$ cat src/rtl/cdb_arbiter_pkg.sv
// Shared definitions for the CDB arbiter: FU count, tag width, CDB packet types
// and the round-robin pointer advance.
package cdb_arbiter_pkg;

    localparam int NUM_FU   = 5;
    localparam int T_W      = 6;
    localparam int FU_IDX_W = (NUM_FU > 1) ? $clog2(NUM_FU) : 1;

    // Functional unit order; index i of every fu_* vector is this list's entry i.
    typedef enum logic [FU_IDX_W-1:0] {
        FU_ALU0   = 3'd0,
        FU_ALU1   = 3'd1,
        FU_MULT   = 3'd2,
        FU_LOAD   = 3'd3,
        FU_BRANCH = 3'd4
    } FU_LIST_e;

    typedef struct packed {
        logic              valid;
        logic [T_W-1:0]    T_idx;
        logic [NUM_FU-1:0] fu_onehot;
    } CDB_PACKET_t;

    typedef struct packed {
        logic [NUM_FU-1:0]     fu_valid;
        logic [NUM_FU*T_W-1:0] fu_T;
    } CDB_ARB_IN_t;

    typedef struct packed {
        logic [NUM_FU-1:0] fu_ready;
        CDB_PACKET_t       cdb;
    } CDB_ARB_OUT_t;

    // Pointer moves one past the winner, wrapping at the last FU.
    function automatic logic [FU_IDX_W-1:0] next_ptr(input logic [FU_IDX_W-1:0] w);
        return (w == FU_IDX_W'(NUM_FU - 1)) ? '0 : w + 1'b1;
    endfunction

endpackage

$ cat src/rtl/cdb_arbiter_rr_arbiter.sv
// Combinational round-robin arbiter. The request vector is doubled and the
// copy below ptr is masked off, so the lowest remaining set bit is the first
// requester at or after ptr, wrapping through the upper copy.
module rr_arbiter #(
    parameter  int N  = 5,
    localparam int PW = (N > 1) ? $clog2(N) : 1
) (
    input  logic [N-1:0]  req,
    input  logic [PW-1:0] ptr,
    output logic [N-1:0]  grant,
    output logic [PW-1:0] winner
);

    logic [2*N-1:0] mask;
    logic [2*N-1:0] req_dbl;
    logic           found;

    generate
        for (genvar gi = 0; gi < 2*N; gi++) begin : g_mask
            assign mask[gi] = (gi >= int'(ptr));
        end
    endgenerate

    assign req_dbl = {req, req} & mask;

    // Lowest set bit of the masked doubled vector, folded back to an FU index.
    always_comb begin
        found  = 1'b0;
        winner = '0;
        grant  = '0;
        for (int k = 0; k < 2*N; k++) begin
            if (!found && req_dbl[k]) begin
                found  = 1'b1;
                winner = PW'(k % N);
            end
        end
        if (found) begin
            grant = {{(N-1){1'b0}}, 1'b1} << winner;
        end
    end

endmodule

$ cat src/rtl/cdb_arbiter.sv
// Common Data Bus arbiter: one holding slot per FU, round-robin grant of one
// slot per cycle, registered broadcast of the winning tag.
module cdb_arbiter
    import cdb_arbiter_pkg::*;
(
    input  logic                  clock,
    input  logic                  reset,
    input  logic                  en,
    input  logic                  flush,
    input  logic [NUM_FU-1:0]     fu_valid,
    input  logic [NUM_FU*T_W-1:0] fu_T,
    output logic [NUM_FU-1:0]     fu_ready,
    output logic                  cdb_valid,
    output logic [T_W-1:0]        cdb_T,
    output logic [NUM_FU-1:0]     cdb_fu
);

    logic [NUM_FU-1:0]   hold_v;
    logic [NUM_FU-1:0]   hold_v_next;
    logic [T_W-1:0]      hold_T      [NUM_FU];
    logic [T_W-1:0]      hold_T_next [NUM_FU];
    logic [FU_IDX_W-1:0] rr_ptr;
    logic [NUM_FU-1:0]   grant;
    logic [FU_IDX_W-1:0] winner;
    logic [NUM_FU-1:0]   accept;
    CDB_PACKET_t         cdb_reg;

    rr_arbiter #(.N(NUM_FU)) u_rr (
        .req    (hold_v),
        .ptr    (rr_ptr),
        .grant  (grant),
        .winner (winner)
    );

    // A granted slot empties this cycle, so it may take a new tag at the same edge.
    // Reset is folded in so producers see no ready while it is asserted.
    assign fu_ready = {NUM_FU{reset & en & ~flush}} & (~hold_v | grant);
    assign accept   = fu_valid & fu_ready;

    generate
        for (genvar gi = 0; gi < NUM_FU; gi++) begin : g_slot
            assign hold_v_next[gi] = accept[gi] | (hold_v[gi] & ~grant[gi]);
            assign hold_T_next[gi] = accept[gi] ? fu_T[gi*T_W +: T_W] : hold_T[gi];
        end
    endgenerate

    // Holding slots: load on accept, drain on grant, squash on flush, freeze when en is low.
    always_ff @(posedge clock or negedge reset) begin
        if (!reset) begin
            hold_v <= '0;
            for (int i = 0; i < NUM_FU; i++) hold_T[i] <= '0;
        end else if (en) begin
            hold_v <= flush ? '0 : hold_v_next;
            for (int i = 0; i < NUM_FU; i++) hold_T[i] <= hold_T_next[i];
        end
    end

    // Round-robin pointer and registered CDB broadcast of the winner.
    always_ff @(posedge clock or negedge reset) begin
        if (!reset) begin
            rr_ptr  <= '0;
            cdb_reg <= '0;
        end else if (en) begin
            if (flush) begin
                rr_ptr            <= '0;
                cdb_reg.valid     <= 1'b0;
                cdb_reg.fu_onehot <= '0;
            end else begin
                if (|grant) rr_ptr <= next_ptr(winner);
                cdb_reg.valid     <= |grant;
                cdb_reg.T_idx     <= hold_T[winner];
                cdb_reg.fu_onehot <= grant;
            end
        end
    end

    assign cdb_valid = cdb_reg.valid;
    assign cdb_T     = cdb_reg.T_idx;
    assign cdb_fu    = cdb_reg.fu_onehot;

endmodule
$ cat config.mk
export PLATFORM = asap7
export DESIGN_NAME = cdb_arbiter
export DESIGN_NICKNAME = d
export VERILOG_FILES = /design/src/rtl/cdb_arbiter_pkg.sv /design/src/rtl/cdb_arbiter_rr_arbiter.sv /design/src/rtl/cdb_arbiter.sv
export SDC_FILE = /design/constraint.sdc
export NUM_CORES = 1
export LEC_CHECK = 0
export BUFFER_PORTS_ARGS = -buffer_cell BUFx2_ASAP7_75t_R
export CAP_MARGIN = 20
export CORE_MARGIN = 1.5
export CORE_UTILIZATION = 30
export CORNER = WC
export DETAILED_ROUTE_END_ITERATION = 10
export GPL_TIMING_DRIVEN = 1
export PLACE_DENSITY = 0.53
export SETUP_SLACK_MARGIN = 30.0
export SLEW_MARGIN = 15
export SYNTH_ARGS = -nofsm -noshare
export SYNTH_HDL_FRONTEND = slang
export SYNTH_SLANG_ARGS = --single-unit
$ cat constraint.sdc
# times in ps, capacitances in fF
create_clock -name clock -period 930 [get_ports clock]
set_input_delay 93 -clock clock [delete_from_list [all_inputs] [get_ports clock]]
set_output_delay 93 -clock clock [all_outputs]
set_load 2 [all_outputs]
==> flow_summary.ini, run 1 <==
[run_status]
outcome = finished, final reports clean

[timing]
finClkSkew_ps = 5.75
final_period_minus_worst_setup_slack_ps = 748
final.setup.worst_slack_ps = 182
timing_max_transition_violations_final = 0
final_hold_viol_count = 0
setup_viol_count_final = 0
worst_slew_margin_rel = 0.329
finalCritPeriodShare = 0.804
slew_at_the_pin_closest_to_its_max_slew_limit_ps = 215
setup_repair_after_global_routing_missed_its_margin = false
summed_negative_setup_slack_over_all_endpoints_ps = 0
fmax_mhz = 1340

[floorplanning]
initial_core_util = 0.309
die-width_um = 14.9
row_count = 43
die_y_um = 14.9
io_pins = 56
core-area_um2 = 138
design.die.area_um2 = 222

[placement]
portBuffers = 55
routability_driven_placement_congestion_ratio = 0.571
dp.final_hpwl_um = 750
dpl_worst_slack_ps = 285

[power]
p_leak_nw = 433
cellPowerDensity_mw_per_mm2 = 3940
post-layout-total-power_mw = 0.193
vdd_ir_drop_max_mv = 0.872

[clock_tree]
tritoncts_num_sinks = 50
clockRootBuffer = BUFx4_ASAP7_75t_R
cts.clk_slew.worst_paths_ps = 41
cts_htree_levels = 2
cts_inserted_buffers = 5
cts_tree = built
clock_tree.buffer_depth = 2
hold_buffers = 0
postCtsResizedCells = 0
insertion_delay_ps = 84
cts_setup_buffers = 0

[synthesis]
synth.yosys.seq_area_share = 0.445
post_synth_main_area_contributors = DFFASRHQNx1_ASAP7_75t_R, NAND2x1_ASAP7_75t_R, AO21x1_ASAP7_75t_R
post-synth-top-area-fraction = 0.445
synth.distinct_cells = 34
synth.largest_area_cell = DFFASRHQNx1_ASAP7_75t_R
syn-mean-instance-area_um2 = 0.147
post_synth_instance_area_um2 = 42.6
yosys_most_used_dff = DFFASRHQNx1_ASAP7_75t_R
synthCells = 289
synth-async-reset-ratio = 1.00
ys_ff_latch = 50
synth-warning-count = 1

[layout]
layout.cells.most_common_list = BUFx2_ASAP7_75t_R, DFFASRHQNx1_ASAP7_75t_R, TIEHIx1_ASAP7_75t_R
post_route_cells_drive_above_1_share = 0.325
n_antenna_cell = 0
final.fill_count = 728
multi_input_area_um2 = 19.3
final_common_cell = BUFx2_ASAP7_75t_R
seqCellArea_um2 = 19.0
finalNetCount = 417
growth_of_design_area_from_synthesis_to_finish_pct = 15.3

[min_path]
worst_hold_path_type = primary input to flop

[global_routing]
first_pass_grt_wire_length_um = 1480
vias_in_the_first_global_route = 2706
total_congestion_overflow = 0
groute.usage.overall = 0.0518
grt_start_max_net_pins = 32

[setup_path]
critical_path_required_ps = 837
start_kind = flop
class_of_the_most_critical_setup_path = flop to output port
critPathCaptureType = output port
cp_max_fo = 16
cp_data_arrival_time_ps = 655

[detailed_routing]
drc = 0
route.vias.total = 2988
routedWlPerCell_um = 2.03
detail-route-antenna-nets = 0
detailedRoute.firstPassIterationCount = 3
via_per_inst = 6.43
violation_count_after_the_first_detailed_route_iteration = 60
route.final.wire_length_um = 944

[run]
timing.max_cap.violations = 0
-- cells by family after synthesis --
kind of cell,after synthesis,share of synthesized area
compound gates,112,0.295
buf+inv,54,0.101
flops,50,0.445
other cells,1,0.00103
simple gates,72,0.158
-- power by group --
| part | switching [mW] | internal [mW] | total (mW) |
|---|---|---|---|
| Combinational | 0.0473 | 0.0414 | 0.0891 |
| Sequential | 0.0141 | 0.0652 | 0.0794 |
| Clock | 0.0152 | 0.00962 | 0.0248 |
-- worst paths after layout --
path / cells after the start / slack (ps) / startpoint / to
max: 7 / 182 / hold_v[0]$_DFFE_PN0P_ / fu_ready[0]
min: 3 / 32 / fu_T[20] / hold_T[8]$_DFFE_PN0P_
max reg2reg: 7 / 317 / hold_v[0]$_DFFE_PN0P_ / hold_T[18]$_DFFE_PN0P_
min reg2reg: 1 / 83 / cdb_T[3]$_DFFE_PN0P_ / cdb_T[3]$_DFFE_PN0P_
max in group asynchronous: 2 / 723 / reset / hold_T[10]$_DFFE_PN0P_
min in group asynchronous: 1 / 42 / reset / hold_T[5]$_DFFE_PN0P_
-- final cells by class --
cell class,instances,share of cell area
multi-input cells,184,0.393
flip-flops and latches,50,0.386
repair buffers,56,0.0831
well taps,86,0.0511
tie cells,50,0.0445
inverters,31,0.0276
clock buffers,7,0.0134
clock inverters,1,0.00148
-- metal layers --
metal | wire [um] | part of all wire | vias up | global-route usage
M2 | 404 | 0.43 | 1684 | 0.126
M5 | 34 | 0.036 | 0 | 0.0156
M1 | - | - | 1118 | -
M7 | 0 | 0 | - | 0
M4 | 84 | 0.089 | 32 | 0.0196
M6 | 0 | 0 | 0 | 0
M3 | 421 | 0.45 | 154 | 0.0930
-- synthesized netlist by cell type, drive strengths merged (6+ instances only) --
cell type  number
DFFASRHQN      50
AO21           37
INV            31
NAND2          30
BUF            23
OA21           22
OAI22          15
AND2           12
AND3           12
AOI21          12
OR3             9
OAI21           8
OA211           6
-- state kept, by name, summed over array words and instances, names as in the netlist --
name,cells
rr_ptr,3
cdb_valid,1
cdb_T,6
hold_v,5
cdb_fu,5
hold_T,30
-- worst max-delay path: stages (launching register included) --
cell,delay (ps)
DFFASRHQNx1_ASAP7_75t_R,151
AND2x4_ASAP7_75t_R,53
AO211x2_ASAP7_75t_R,41
AO32x1_ASAP7_75t_R,78
NAND2x2_ASAP7_75t_R,68
AND3x1_ASAP7_75t_R,93
OA21x2_ASAP7_75t_R,52
BUFx2_ASAP7_75t_R,32
-- stage by stage --
step           hold slack (ps)  utilization  instances  instance area, um2
6_report                  31.8        0.356        465                49.1
5_1_grt                   27.6        0.356        465                49.1
4_1_cts                   30.5        0.356        465                49.1
3_5_place_dp              83.7        0.351        457                48.4
3_3_place_gp              83.2        0.351        457                48.4
2_1_floorplan             64.8            -        338                44.7
No activity file was read; power rests on OpenSTA's default activity.
==> run 2: changes to the inputs <==
Settings changed: ABC_AREA set to 1, PLACE_DENSITY 0.53 to 0.52.
Clock period 930 ps to 700 ps, I/O delays scaled along.
==> flow_summary.ini, run 2 <==
[run_status]
outcome = finished, final reports clean

[setup_path]
critPathSlowestCell = DFFASRHQNx1_ASAP7_75t_R
cp_data_arrival_time_ps = 574
start_kind = flop
cp-endpoint = fu_ready[2]
timing.critical_path.max_delay_family = buffers and inverters
crit-reg2reg-capture = cdb_T[5]$_DFFE_PN0P_
critical_path_depth = 11
cp_num_buf_inv = 4
critPathCaptureType = output port
class_of_the_most_critical_setup_path = flop to output port
startpoint_of_the_worst_setup_timing_path = rr_ptr[2]$_DFFE_PN0P_
reg2reg_depth = 12
path_common_cell = AOI21x1_ASAP7_75t_R
reg2reg_slack_ps = 103
critical_path_required_ps = 630
timing.critical_path.cells = INVx3, NOR2x2, AOI21x1, NAND2x2, NOR2x1, AOI21x1, BUFx3, NAND2x1, AO21x1, INVx2, BUFx2
critical_path.reg2reg.startpoint = rr_ptr[2]$_DFFE_PN0P_
cp_max_fo = 6
critical_path.max_stage_delay_ps = 130

[layout]
regMostFlops = hold_T
flip_flop_count_of_the_largest_register_after_layout = 30
n_antenna_cell = 0
growth_of_design_area_from_synthesis_to_finish_pct = 22.1
multi_input_area_um2 = 22.1
seqCellArea_um2 = 19.0
finalNetCount = 512
layout.cells.most_common_list = BUFx2_ASAP7_75t_R, INVx1_ASAP7_75t_R, OAI21x1_ASAP7_75t_R
final_common_cell = BUFx2_ASAP7_75t_R
layout.core_utilization = 0.376
final.fill_count = 796
post_route_cells_drive_above_1_share = 0.222

[synthesis]
post_synth_main_area_contributors = DFFASRHQNx1_ASAP7_75t_R, OAI21x1_ASAP7_75t_R, INVx1_ASAP7_75t_R
synth.largest_area_cell = DFFASRHQNx1_ASAP7_75t_R
ys_ff_latch = 50
synth.distinct_cells = 26
synthTopCellsByCount = INVx1_ASAP7_75t_R, OAI21x1_ASAP7_75t_R, DFFASRHQNx1_ASAP7_75t_R
synthCells = 352
post_synth_instance_area_um2 = 46.3
synth-async-reset-ratio = 1.00
yosys_most_used_dff = DFFASRHQNx1_ASAP7_75t_R
post-synth-top-area-fraction = 0.410
synth.yosys.seq_area_share = 0.410
synth_most_common_cell = INVx1_ASAP7_75t_R
syn-mean-instance-area_um2 = 0.131
synth-warning-count = 1

[detailed_routing]
detail-route-antenna-nets = 0
detailedRoute.firstPassIterationCount = 2
m3_wirelength_um = 488
via_per_inst = 5.84
violation_count_after_the_first_detailed_route_iteration = 33
route.vias.total = 3290
detail_route.wirelength.m2_um = 395
routedWlPerCell_um = 1.75
drc = 0
m4_wire_len_um = 59
route.final.wire_length_um = 986

[floorplanning]
core-area_um2 = 150
row_count = 45
io_pins = 56
die-width_um = 15.4
initial_core_util = 0.308
die_y_um = 15.4
design.die.area_um2 = 238

[power]
p_leak_nw = 517
post-layout-total-power_mw = 0.192
vdd_ir_drop_max_mv = 0.978
cellPowerDensity_mw_per_mm2 = 3390

[clock_tree]
cts_htree_levels = 2
clockRootBuffer = BUFx4_ASAP7_75t_R
insertion_delay_ps = 86
cts.clk_slew.worst_paths_ps = 41
clock_tree.buffer_depth = 2
cts_tree = built
tritoncts_num_sinks = 50
cts_inserted_buffers = 5

[min_path]
worst_hold_path_type = primary input to flop

[timing]
setup_repair_after_global_routing_missed_its_margin = false
setup_viol_count_final = 0
finalCritPeriodShare = 0.920
slew_at_the_pin_closest_to_its_max_slew_limit_ps = 231
fmax_mhz = 1550
finClkSkew_ps = 6.32
final_hold_viol_count = 0
summed_negative_setup_slack_over_all_endpoints_ps = 0
timing_max_transition_violations_final = 0
worst_slew_margin_rel = 0.279
final_period_minus_worst_setup_slack_ps = 644

[global_routing]
groute.usage.overall = 0.0517
first_pass_grt_wire_length_um = 1590
total_congestion_overflow = 0
grt_start_max_net_pins = 51
vias_in_the_first_global_route = 3206

[placement]
routability_driven_placement_congestion_ratio = 0.524
dp.final_hpwl_um = 791
portBuffers = 55

[run]
timing.max_cap.violations = 0
==> run 2: worst min path at each step <==
stage	slack, ps	cells after the start	endpoint	from
after CTS	0.5	3	hold_T[19]$_DFFE_PN0P_	fu_T[7]
after global routing	0.002	3	hold_T[1]$_DFFE_PN0P_	fu_T[25]
after global placement	85	1	hold_T[3]$_DFFE_PN0P_	hold_T[3]$_DFFE_PN0P_
final	4	3	hold_T[15]$_DFFE_PN0P_	fu_T[15]
after floorplan	42	0	cdb_T[0]$_DFFE_PN0P_	reset
after detailed placement	84	1	hold_T[5]$_DFFE_PN0P_	hold_T[5]$_DFFE_PN0P_
==> run 2: cells by family after synthesis <==
logic type,count (synthesis),synth area share
AOI/OAI and AO/OA,123,0.308
buffers and inverters,101,0.112
DFF,50,0.410
other,1,0.000945
and+or+nand+nor,77,0.170
==> run 2: metrics by stage <==
stage,setup slack (ps),hold WS [ps],std cells,cell area [um2]
after floorplan,153,41.8,401,48.4
after global placement,90.0,84.7,538,54.4
after detailed placement,81.1,84.4,538,54.4
after CTS,41.2,0.505,551,55.6
after global routing,31.2,0.00237,563,56.5
final,55.7,4.46,563,56.5
==> run 2: metal layers <==
metal | share of wire | GRT usage
M3 | 0.49 | 0.103
M2 | 0.40 | 0.113
M7 | 0 | 0
M4 | 0.060 | 0.0182
M6 | 0 | 0
M5 | 0.043 | 0.0170
==> run 2: cell type report <==
class	count	area share
Clock buffer	6	0.0121
Multi-Input combinational cell	200	0.392
Tap cell	90	0.0465
Clock inverter	1	0.00129
Timing Repair Buffer	81	0.105
Inverter	85	0.0692
Sequential cell	50	0.336
Tie cell	50	0.0387
==> run 2: what timing repair did <==
action                                  CTS  global route
pin swaps                                 1             1
cloned                                    0             0
hold buffers                              2             7
resized for setup                         1             1
endpoints found under the hold margin     2             7
setup buffers                             4             5
endpoints found under the setup margin    2             2
==> run 2: worst register-to-register path: stages (launching register included) <==
cell	delay, ps
DFFASRHQNx1_ASAP7_75t_R	125
INVx3_ASAP7_75t_R	37
NOR2x2_ASAP7_75t_R	27
AOI21x1_ASAP7_75t_R	33
NAND2x2_ASAP7_75t_R	29
NOR2x1_ASAP7_75t_R	21
AOI21x1_ASAP7_75t_R	38
BUFx3_ASAP7_75t_R	48
BUFx2_ASAP7_75t_R	89
NAND2x1_ASAP7_75t_R	38
OAI21x1_ASAP7_75t_R	21
AOI211x1_ASAP7_75t_R	37
OAI21x1_ASAP7_75t_R	25
==> run 2: where the power goes <==
| group | internal [mW] | switching (mW) | total [mW] |
|---|---|---|---|
| sequential | 0.0698 | 0.00741 | 0.0773 |
| combinational | 0.0294 | 0.0493 | 0.0791 |
| clock | 0.0144 | 0.0208 | 0.0352 |
| total | 0.114 | 0.0775 | 0.192 |
